**src/rtl/frame_row_scanout.sv**
```systemverilog
// Frame row scanout: snapshots a composed game board on request and streams
// it to the display driver one 10-bit row per valid/ready transfer.

package game_state_pkg;
    // Composed board, addressed as screen[x][y] with x 0..9 and y 0..19.
    typedef struct packed {
        logic [9:0][19:0] screen;
    } game_state_t;
endpackage

module frame_row_scanout
    import game_state_pkg::*;
#(
    parameter bit BOTTOM_FIRST = 1'b0,
    parameter int DROP_CNT_W   = 8
) (
    input  logic                  clk,
    input  logic                  reset,
    input  game_state_t           frame_i,
    input  logic                  start_i,
    output logic                  busy_o,
    output logic                  row_valid_o,
    input  logic                  row_ready_i,
    output logic [9:0]            row_data_o,
    output logic [4:0]            row_idx_o,
    output logic                  sof_o,
    output logic                  eof_o,
    output logic                  frame_done_o,
    output logic [DROP_CNT_W-1:0] dropped_o
);

    localparam logic [4:0] FIRST_ROW = BOTTOM_FIRST ? 5'd19 : 5'd0;
    localparam logic [4:0] LAST_ROW  = BOTTOM_FIRST ? 5'd0  : 5'd19;

    typedef enum logic [1:0] {
        IDLE,
        STREAM,
        DONE
    } state_t;

    state_t                  state_q, state_d;
    logic [4:0]              cnt_q, cnt_d;
    game_state_t             snap_q, snap_d;
    logic [DROP_CNT_W-1:0]   drop_q, drop_d;
    logic [9:0]              rowSel;

    // State, row counter, snapshot and drop counter registers.
    always_ff @(posedge clk or posedge reset) begin
        if (reset) begin
            state_q <= IDLE;
            cnt_q   <= 5'd0;
            snap_q  <= '0;
            drop_q  <= '0;
        end else begin
            state_q <= state_d;
            cnt_q   <= cnt_d;
            snap_q  <= snap_d;
            drop_q  <= drop_d;
        end
    end

    // Next-state logic: capture on start in IDLE, step rows on each transfer,
    // and count starts that arrive while a frame is still in flight.
    always_comb begin
        state_d = state_q;
        cnt_d   = cnt_q;
        snap_d  = snap_q;
        drop_d  = drop_q;
        case (state_q)
            IDLE: begin
                if (start_i) begin
                    snap_d  = frame_i;
                    cnt_d   = FIRST_ROW;
                    state_d = STREAM;
                end
            end
            STREAM: begin
                if (row_ready_i) begin
                    if (cnt_q == LAST_ROW) begin
                        state_d = DONE;
                    end else if (BOTTOM_FIRST) begin
                        cnt_d = cnt_q - 5'd1;
                    end else begin
                        cnt_d = cnt_q + 5'd1;
                    end
                end
            end
            DONE: begin
                state_d = IDLE;
            end
            default: begin
                state_d = IDLE;
            end
        endcase
        if (start_i && (state_q != IDLE) && (drop_q != {DROP_CNT_W{1'b1}})) begin
            drop_d = drop_q + DROP_CNT_W'(1);
        end
    end

    // Gather one row of the snapshot: bit x comes from column x at the current y.
    always_comb begin
        rowSel = '0;
        for (int x = 0; x < 10; x++) begin
            rowSel[x] = snap_q.screen[x][cnt_q];
        end
    end

    // Outputs decode only registered state, so no input reaches them combinationally.
    assign row_valid_o  = (state_q == STREAM);
    assign busy_o       = (state_q != IDLE);
    assign frame_done_o = (state_q == DONE);
    assign row_idx_o    = cnt_q;
    assign row_data_o   = row_valid_o ? rowSel : 10'd0;
    assign sof_o        = row_valid_o && (cnt_q == FIRST_ROW);
    assign eof_o        = row_valid_o && (cnt_q == LAST_ROW);
    assign dropped_o    = drop_q;

endmodule

```
**config.mk**
```make
export PLATFORM = ihp-sg13g2
export DESIGN_NAME = frame_row_scanout
export DESIGN_NICKNAME = d
export VERILOG_FILES = /design/src/rtl/frame_row_scanout.sv
export SDC_FILE = /design/constraint.sdc
export NUM_CORES = 1
export LEC_CHECK = 0
export BUFFER_PORTS_ARGS = -buffer_cell sg13g2_buf_4
export CAP_MARGIN = 25
export CORE_MARGIN = 24
export CORE_UTILIZATION = 55
export DETAILED_ROUTE_END_ITERATION = 12
export PLACE_DENSITY = 0.82
export SETUP_SLACK_MARGIN = 0.4
export SLEW_MARGIN = 20
export SYNTH_ARGS = -nofsm -noshare
export SYNTH_HDL_FRONTEND = slang
export SYNTH_SLANG_ARGS = --single-unit
```
**constraint.sdc**
```tcl
create_clock -name clk -period 5.6 [get_ports clk]
set_clock_uncertainty 0.2 [all_clocks]
set_input_delay 0 -clock clk [delete_from_list [all_inputs] [get_ports clk]]
set_output_delay 0 -clock clk [all_outputs]
set_load 0.1 [all_outputs]
```
==> results.sh, run 1 <==
export IMPL_worst_path_buf_inv=4
export IMPL_max_slew_margin_rel_pct=76.8
export IMPL_path_delay_family="buffers and inverters"
export IMPL_syn_nets=829
export IMPL_diodes=0
export IMPL_synth_top_cell_area_share_pct=59.0
export IMPL_die_h_um=228
export IMPL_track_usage_pct=11.4
export IMPL_final_cells=1141
export IMPL_via_per_inst=6.50
export IMPL_reg2reg_depth=9
export IMPL_grt_pass1_wl_um=66600
export IMPL_status="finished clean"
export IMPL_drive_gt1_share_pct=23.5
export IMPL_hold_buffers=188
export IMPL_synthTopCellsByCount="dfrbpq_1, mux2_1, mux4_1"
export IMPL_synth_area_um2=17900
export IMPL_gp_congestion=0.612
export IMPL_antenna_found_initial=0
export IMPL_ys_seq_elements=215
export IMPL_whs_ns=0.0692
export IMPL_drv_fanout=0
export IMPL_critPathMaxFanout=8
export IMPL_cp_cell_sequence="buf_1, buf_1, buf_1, mux4_1, a22oi_1, nand3_1, buf_4"
export IMPL_cp_depth=7
export IMPL_die_area_um2=52100
export IMPL_clk_pin_slew_ns=0.03
export IMPL_cts_sinks=215
export IMPL_syn_area_per_cell_um2=28.6
export IMPL_core_area_um2=32000
export IMPL_rsz0062_at_grt="false"
export IMPL_final_hold_viol_count=0
export IMPL_htree_num_levels=2
export IMPL_ys_seq_area_share_pct=59.0
export IMPL_yosys_most_used_dff="dfrbpq_1"
export IMPL_dr_pass1_iters=4
export IMPL_portBuffers=231
export IMPL_overflow=0
export IMPL_ios=232
export IMPL_postCtsSetupRepairBufs=0
export IMPL_dp_hpwl_um=29900
export IMPL_drtAntennaViolNets=0
export IMPL_synth_distinct_cells=29
export IMPL_min_path_cells=3
export IMPL_rows=47
export IMPL_critPathMostFrequentCell="buf_1"
export IMPL_cts_root_buffer="buf_8"
export IMPL_power_leakage_uw=0.697
export IMPL_post_synth_top_count_cell="dfrbpq_1"
export IMPL_setup_tns_ns=0
export IMPL_worstSetupPathType="reg -> out"
export IMPL_grt_pass1_vias=8062
export IMPL_clk_latency_ns=0.30
export IMPL_initialDrtViolationCount=441
export IMPL_ys_top_cells_by_area="dfrbpq_1, mux2_1, mux4_1"
export IMPL_drv_cap=0
export IMPL_wirelength_um=46000
export IMPL_final_util_pct=81.3
export IMPL_tritoncts="done"
export IMPL_fin_crit_ns=2.56
export IMPL_hold_path_class="in -> reg"
export IMPL_tap_cells=0
export IMPL_crit_path_top_delay_cell="buf_1"
export IMPL_area_growth_syn_to_layout_pct=45.7
export IMPL_vias=7415
export IMPL_cp_arrival_ns=2.36
export IMPL_endpoint_kind="output port"
export IMPL_ys_warn_count=1
export IMPL_yosysTopAreaCell="dfrbpq_1"
export IMPL_final_max_slew_viol_count=0
export IMPL_wire_per_inst_um=40.3
export IMPL_tightest_slew_ns=0.582
export IMPL_fin_nets=1345
export IMPL_cp_data_required_time_ns=5.40
export IMPL_period_share_pct=45.7
export IMPL_cts_buffers=32
export IMPL_cp_start_kind="flip-flop"
export IMPL_irDropWorstVdd_mv=3.00
export IMPL_remaining_drc_errors=0
export IMPL_cts_resized=0
export IMPL_netlist_instances=625
export IMPL_max_freq_mhz=391
export IMPL_slowest_delay_ns=0.41
export IMPL_design_area_um2=26000
export IMPL_place_area_um2=21200
export IMPL_dp_cells=900
export IMPL_initial_core_util_pct=55.8
export IMPL_powerDensity_nw_per_um2=246
export IMPL_clk_path_buf_depth=3
export IMPL_die_w_um=228
export IMPL_grt_max_degree=9
export IMPL_setup_viol=0
-- cell usage in the layout, fill, tap and decap left out, types with 2 or more instances in the layout --
cell and count:
buf_4 231, dfrbpq_1 215, mux2_1 214, dlygate4sd3_1 207, buf_1 87, mux4_1 49
buf_16 28, nand2_1 24, nand3_1 12, a22oi_1 10, inv_1 7, nor2_1 7
o21ai_1 6, xnor2_1 6, nor2b_1 5, and2_1 5, nand4_1 5, buf_8 5
a21oi_1 4, nor4_1 2, nand2b_1 2, xor2_1 2
-- worst reg2reg max path, delay by kind of cell, from the launching register on --
kind / cells / stage delay (ns)
and+or+nand+nor: 2 / 0.28
DFF: 1 / 0.26
buffers and inverters: 6 / 1.41
muxes: 1 / 0.23
-- path summary, 6_finish.rpt --
path	startpoint	to	slack [ns]
min in group asynchronous	reset	snap_q[27]	0.32
worst min register to register	snap_q[90]	snap_q[90]	0.12
worst max-delay path	row_idx_o[0]	row_data_o[0]	3.04
max in group asynchronous	reset	snap_q[137]	3.60
worst max register to register	state_q[0]	snap_q[41]	3.09
worst min-delay path	frame_i[110]	snap_q[110]	0.07
-- final cells by class --
class | instances | area, um2
clock buffer | 33 | 1390
clock inverter | 1 | 5.44
fill | 906 | 5970
inverter | 6 | 32.7
multi-input combinational | 361 | 6680
sequential | 215 | 10500
timing repair buffer | 525 | 7360
-- flip-flops by register name, summed over array words and instances (netlist names) --
| register | count |
|---|---|
| state_q | 2 |
| row_idx_o | 5 |
| dropped_o | 8 |
| snap_q | 200 |
-- stage by stage --
step / total power (uW) / setup WS (ns)
floorplan: 4580 / 1.55
global placement: 4950 / 3.31
detailed placement: 5000 / 3.15
CTS: 6320 / 3.10
global route: 6590 / 2.91
finish: 6400 / 3.04
-- logic make-up after synthesis --
kind of cell	share of synthesized area [%]
xor gates and xnor gates	0.650
buffers and inverters	3.57
AOI/OAI and AO/OA	1.27
and+or+nand+nor	3.31
muxes	32.2
DFF	59.0
-- power breakdown --
group,switching [uW],internal (uW),total [uW]
logic,914,1060,1980
registers,273,2920,3200
clock network,441,788,1230
total,1630,4770,6400
-- routing by layer --
metal	global-route usage (%)	wire (um)	vias to the layer above
Metal1	-	-	3572
Metal2	30.3	26200	3666
Metal3	16.4	18400	175
Metal4	0.449	1440	2
Metal5	0	0	-
Power figures use the tool's default switching activity.
==> inputs of run 2 (changes only) <==
ABC_AREA = 1   (was unset)
PLACE_DENSITY = 0.81   (was 0.82)
clock period = 2.4 ns   (was 5.6 ns; I/O delays follow)
==> run 2 against run 1 <==
Against the previous run: sequential share of layout area is 3.0 points lower; global-route usage is 1.0 points higher; clock power is 130% higher; first-iteration DRC count is 77% higher; cell count is 48% higher; area after synthesis is 11% higher; sequential power is 140% higher; register-to-register slack worse by 2.6 ns; via count is 37% higher; synthesized cell count is 83% higher; critical path depth is 5 higher; clock-buffer cell count stayed put; critical endpoint is now row_data_o[1]; largest power group unchanged.
==> results.sh, run 2 <==
export IMPL_status="finished clean"
export IMPL_largest_reg_flops=200
export IMPL_drv_fanout=0
export IMPL_overflow=0
export IMPL_hold_path_class="in -> reg"
export IMPL_fin_crit_ns=1.91
export IMPL_synth_simple_gate_area_share_pct=19.2
export IMPL_period_share_pct=79.4
export IMPL_rows=49
export IMPL_initial_core_util_pct=56.5
export IMPL_cp_startpoint="row_idx_o[0]"
export IMPL_p_total_uw=16200
export IMPL_dr_pass1_iters=5
export IMPL_cp_cell_sequence="buf_2, nand2_2, buf_2, buf_2, a21oi_1, nor2_1, nand2_1, nand2_1, nand2_2, nand2_2, nand2_1, buf_4"
export IMPL_grt_max_degree=9
export IMPL_wire_per_inst_um=32.4
export IMPL_htree_num_levels=2
export IMPL_die_area_um2=56600
export IMPL_post_synth_top_count_cell="dfrbpq_1"
export IMPL_die_h_um=238
export IMPL_portBuffers=231
export IMPL_netSwitchingFraction_pct=30.9
export IMPL_drive_gt1_share_pct=23.9
export IMPL_clk_path_buf_depth=3
export IMPL_setup_viol=0
export IMPL_synthTopCellsByCount="dfrbpq_1, nand2_1, nor2_1"
export IMPL_wirelength_um=54800
export IMPL_synthMuxAreaShare_pct=10.1
export IMPL_yosysTopAreaCell="dfrbpq_1"
export IMPL_irDropWorstVdd_mv=8.98
export IMPL_pwr_share_comb_pct=35.4
export IMPL_initialDrtViolationCount=779
export IMPL_gp_congestion=0.546
export IMPL_ios=232
export IMPL_rsz0062_at_grt="true"
export IMPL_netlist_instances=1144
export IMPL_drv_cap=0
export IMPL_powerDensity_nw_per_um2=576
export IMPL_area_growth_syn_to_layout_pct=41.8
export IMPL_fillers=1215
export IMPL_ys_top_cells_by_area="dfrbpq_1, mux2_1, a21oi_1"
export IMPL_core_area_um2=35100
export IMPL_diodes=0
export IMPL_ys_seq_elements=215
export IMPL_tap_cells=0
export IMPL_metal4RoutedLength_um=3220
export IMPL_seq_power_share_pct=46.9
export IMPL_ys_warn_count=1
export IMPL_min_path_cells=4
export IMPL_grt_pass1_wl_um=80500
export IMPL_p_switching_uw=5020
export IMPL_endpoint_kind="output port"
export IMPL_final_max_slew_viol_count=0
export IMPL_slowest_delay_ns=0.24
export IMPL_max_freq_mhz=524
export IMPL_cts_sinks=215
export IMPL_power_leakage_uw=0.750
export IMPL_ys_seq_area_share_pct=53.1
export IMPL_crit_path_top_delay_cell="dfrbpq_2"
export IMPL_cp_data_required_time_ns=2.20
export IMPL_grt_pass1_vias=10300
export IMPL_reg2reg_depth=8
export IMPL_syn_area_per_cell_um2=17.3
export IMPL_track_usage_pct=12.4
export IMPL_internal_power_uw=11200
export IMPL_synth_area_um2=19800
export IMPL_synth_compound_area_share_pct=8.52
export IMPL_cp_arrival_ns=1.71
export IMPL_cp_start_kind="flip-flop"
export IMPL_worstSetupPathType="reg -> out"
export IMPL_crit_path_end="row_data_o[1]"
export IMPL_regToRegStartpoint="state_q[0]"
export IMPL_layout_commonest_cell="buf_4"
export IMPL_clk_latency_ns=0.30
export IMPL_synth_distinct_cells=31
export IMPL_tightest_slew_ns=0.302
export IMPL_synth_xor_area_share_pct=0.366
export IMPL_yosys_most_used_dff="dfrbpq_1"
export IMPL_cts_buffers=32
export IMPL_final_util_pct=80.1
export IMPL_metal3WireLength_um=22300
export IMPL_die_w_um=238
export IMPL_final_hold_viol_count=0
export IMPL_fin_nets=1898
export IMPL_wl_metal2_um=29300
export IMPL_via_per_inst=6.00
export IMPL_vias=10200
export IMPL_critPathMaxFanout=8
export IMPL_setup_tns_ns=0
export IMPL_synth_comb_area_leader="simple AND/OR/NAND/NOR gates"
export IMPL_antenna_found_initial=0
export IMPL_timing_rr_end="snap_q[199]"
export IMPL_layout_common_cells="buf_4, dfrbpq_1, dlygate4sd3_1, nand2_1, nor2_1"
export IMPL_dp_hpwl_um=37300
export IMPL_tritoncts="done"
export IMPL_regMostFlops="snap_q"
export IMPL_syn_nets=1348
export IMPL_cts_root_buffer="buf_8"
export IMPL_rrSetupSlack_ns=0.50
export IMPL_pwr_share_clk_pct=17.7
export IMPL_remaining_drc_errors=0
export IMPL_drtAntennaViolNets=0
export IMPL_synth_top_cell_area_share_pct=53.1
export IMPL_clk_pin_slew_ns=0.03
export IMPL_max_slew_margin_rel_pct=88.0
==> run 2: cell count changes in the layout (fill, tap and decap cells not counted), moves of 28 or more <==
cell / previous run / this run
nand2_1: 24 / 153
a21oi_1: 4 / 132
nor2_1: 7 / 133
mux2_1: 214 / 111
inv_1: 7 / 103
mux4_1: 49 / 0
nor2_2: 1 / 38
nand2_2: 0 / 31
nand3_1: 12 / 41
buf_2: 0 / 28
==> run 2: timing repair <==
item | 4_1_cts | 5_1_grt
endpoints found under the hold margin | 241 | 0
gates resized for setup | 6 | 24
setup buffers | 3 | 6
setup endpoints to repair | 9 | 12
pin swaps | 1 | 2
hold buffers | 209 | 0
==> run 2: cells by family after synthesis <==
| family | after synthesis |
|---|---|
| AND/OR/NAND/NOR | 459 |
| flip-flops | 215 |
| buffers and inverters | 180 |
| AO/OA/AOI/OAI | 174 |
| multiplexers | 111 |
| XOR/XNOR | 5 |
==> run 2: how the worst min path moves through the flow <==
stage	startpoint	endpoint	slack, ns
after floorplan	row_ready_i	state_q[0]	-0.12
after global placement	row_ready_i	state_q[0]	-0.04
after detailed placement	row_ready_i	state_q[0]	-0.03
after CTS	frame_i[106]	snap_q[106]	0.04
after global routing	frame_i[106]	snap_q[106]	0.04
final	frame_i[135]	snap_q[135]	0.06
==> run 2: final cells by class <==
cell class	count	area, um2	area share [%]
clock inverters	1	5.44	0.0193
inverters	111	650	2.31
flip-flops and latches	215	10500	37.5
repair buffers	585	7940	28.2
clock buffers	33	1390	4.93
multi-input cells	749	7610	27.1
==> run 2: routing by layer <==
metal	GRT usage, %	part of all wire [%]	up-vias
Metal3	17.8	41	413
Metal4	1.01	5.9	3
Metal1	-	-	4958
Metal5	0	0.024	-
Metal2	32.5	53	4791
==> run 2: power by group through the flow <==
stage	Combinational [uW]	Sequential [uW]	Clock (uW)
after floorplan	3870	7590	0
after global placement	5050	7570	0
after detailed placement	5160	7590	0
after CTS	5470	7560	2850
after global routing	6150	7710	2980
final	5740	7600	2870
==> run 2: critical path: cells and delay by family, from the launching register on <==
kind                   cells  cell delay, ns
flip-flops                 1            0.24
AND/OR/NAND/NOR            7            0.51
AO/OA/AOI/OAI              1            0.09
buffers and inverters      4            0.57
==> run 2: through the flow <==
stage	area, um2	hold WS (ns)	worst slack [ns]	std cells
after CTS	28000	0.0423	0.403	1688
after floorplan	19900	-0.118	0.548	1144
after global placement	23200	-0.0372	0.675	1442
after global routing	28100	0.0387	0.351	1694
after detailed placement	23200	-0.0326	0.600	1442
final	28100	0.0612	0.493	1694
==> inputs of run 3 (changes only) <==
CORE_UTILIZATION = 51   (was 55)
PLACE_DENSITY = 0.79   (was 0.81)
clock period = 1.53 ns   (was 2.4 ns; I/O delays follow)
==> run 3 against run 2 <==
Against the previous run: the flow now finishes with violations (setup timing); total power rose by 64%; sequential cell count did not move; combinational power rose by 79%; register-to-register slack got worse by 0.35 ns; clock power rose by 57%.
==> results.sh, run 3 (same netlist as run 2, synthesis figures left out) <==
export IMPL_drtAntennaViolNets=0
export IMPL_cp_data_required_time_ns=1.33
export IMPL_clk_pin_slew_ns=0.03
export IMPL_largest_reg_flops=200
export IMPL_gr_max_usage_layer="Metal2"
export IMPL_regToRegStartpoint="row_idx_o[1]"
export IMPL_regMostFlops="snap_q"
export IMPL_initialDrtViolationCount=723
export IMPL_final_hold_viol_count=0
export IMPL_dp_hpwl_um=37400
export IMPL_cp_start_kind="flip-flop"
export IMPL_p_total_uw=26600
export IMPL_pwr_share_clk_pct=16.9
export IMPL_setup_viol=10
export IMPL_drive_gt1_share_pct=31.6
export IMPL_crit_path_top_delay_cell="dfrbpq_2"
export IMPL_dp_slack_ns=0.0348
export IMPL_layout_common_cells="buf_4, dlygate4sd3_1, dfrbpq_1, nand2_1, a21oi_1"
export IMPL_clk_path_buf_depth=3
export IMPL_power_leakage_uw=0.880
export IMPL_use_metal4_pct=0.673
export IMPL_grt_pass1_wl_um=79900
export IMPL_wire_per_inst_um=32.3
export IMPL_vias=10300
export IMPL_netSwitchingFraction_pct=30.8
export IMPL_grt_use_metal3_pct=16.4
export IMPL_rows=51
export IMPL_initial_core_util_pct=52.3
export IMPL_critPathMaxFanout=7
export IMPL_cp_startpoint="row_idx_o[0]"
export IMPL_status="finished, violations left"
export IMPL_tightest_slew_ns=0.272
export IMPL_hp_start="frame_i[54]"
export IMPL_gp_congestion=0.543
export IMPL_violations="setup timing"
export IMPL_fin_crit_ns=1.69
export IMPL_tritoncts="done"
export IMPL_die_w_um=245
export IMPL_period_share_pct=111
export IMPL_max_freq_mhz=591
export IMPL_track_usage_pct=11.6
export IMPL_rrSetupSlack_ns=0.15
export IMPL_via_per_inst=5.99
export IMPL_ff_latch_area_um2=10600
export IMPL_clk_latency_ns=0.31
export IMPL_diodes=0
export IMPL_htree_num_levels=2
export IMPL_fillers=1365
export IMPL_antenna_found_initial=0
export IMPL_rsz0062_at_grt="true"
export IMPL_max_slew_margin_rel_pct=89.1
export IMPL_fin_nets=1929
export IMPL_pwr_share_comb_pct=38.5
export IMPL_slowest_delay_ns=0.25
export IMPL_setup_ws_ns=-0.163
export IMPL_grt_pass1_vias=10300
export IMPL_final_max_slew_viol_count=0
export IMPL_die_area_um2=60200
export IMPL_critPathMostFrequentCell="nand2_2"
export IMPL_setup_tns_ns=-1.18
export IMPL_worstSetupPathType="reg -> out"
export IMPL_cts_sinks=215
export IMPL_remaining_drc_errors=0
export IMPL_tap_cells=0
export IMPL_p_switching_uw=8200
export IMPL_cts_root_buffer="buf_8"
export IMPL_endpoint_kind="output port"
export IMPL_drv_cap=0
export IMPL_core_area_um2=37900
export IMPL_portBuffers=231
export IMPL_multi_input_area_um2=7840
export IMPL_cp_arrival_ns=1.49
export IMPL_place_area_um2=23600
export IMPL_wirelength_um=55700
export IMPL_ios=232
export IMPL_layout_commonest_cell="buf_4"
export IMPL_powerDensity_nw_per_um2=910
export IMPL_hold_path_class="in -> reg"
export IMPL_die_h_um=245
export IMPL_dr_pass1_iters=5
export IMPL_area_growth_syn_to_layout_pct=47.5
export IMPL_grt_max_degree=9
export IMPL_overflow=0
export IMPL_drv_fanout=0
export IMPL_internal_power_uw=18400
export IMPL_cts_buffers=32
export IMPL_design_area_um2=29300
export IMPL_cp_cell_sequence="inv_4, nand2_2, buf_1, buf_2, buf_8, nor2_2, nor2_2, a21oi_2, nor2_2, nand2_2, nand2_2, nand2_2, buf_8"
export IMPL_metal2_usage_pct=30.8
export IMPL_seq_power_share_pct=44.6
export IMPL_final_cells=1725
export IMPL_irDropWorstVdd_mv=17.9
export IMPL_dp_cells=1466
## run 3: cell types whose count changed in the layout (fill, tap and decap cells not counted), sizes merged
cell / change
buf: +37
dlygate4sd3: -6
## run 3: power groups by stage
stage | Combinational (uW) | Clock (uW) | Sequential (uW)
final | 10300 | 4510 | 11900
after global routing | 11000 | 4710 | 12100
after CTS | 9680 | 4480 | 11800
after detailed placement | 8430 | 0 | 11900
after global placement | 8290 | 0 | 11800
after floorplan | 6080 | 0 | 11900
## run 3: final timing paths
path / endpoint / depth (start not counted)
hold reg to reg: snap_q[125] / 2
hold / removal: snap_q[54] / 4
min in group asynchronous: dropped_o[4] / 3
setup reg to reg: row_idx_o[4] / 8
setup / recovery: row_data_o[6] / 13
max in group asynchronous: snap_q[90] / 6
## run 3: through the flow
step | hold WS, ns | util, %
after detailed placement | -0.0175 | 62.3
after global routing | 0.0329 | 77.1
after global placement | -0.0262 | 62.3
after floorplan | -0.118 | -
after CTS | 0.0365 | 76.4
final | 0.0624 | 77.1
## run 3: layout make-up
| type | instances | share of cell area (%) |
|---|---|---|
| Clock buffer | 33 | 4.74 |
| Clock inverter | 1 | 0.0186 |
| Inverter | 111 | 2.26 |
| Multi-Input combinational cell | 749 | 26.8 |
| Sequential cell | 215 | 36.1 |
| Timing Repair Buffer | 616 | 30.1 |
## run 3: worst max-delay path, delay by kind of cell (launching register included)
family / cells / cell delay, ns
buf+inv: 5 / 0.46
compound gates: 1 / 0.07
simple gates: 7 / 0.40
flops: 1 / 0.25
## run 3: repair_timing
action	CTS	global route
hold endpoints to repair	282	0
pin swaps	24	25
hold buffers	203	0
setup endpoints to repair	224	234
gates resized for setup	123	36
setup buffers	12	10
## run 3: layer usage
layer	wire [um]	vias to the layer above
Metal5	0	-
Metal4	3300	0
Metal3	22100	414
Metal2	30300	4893
Metal1	-	5023
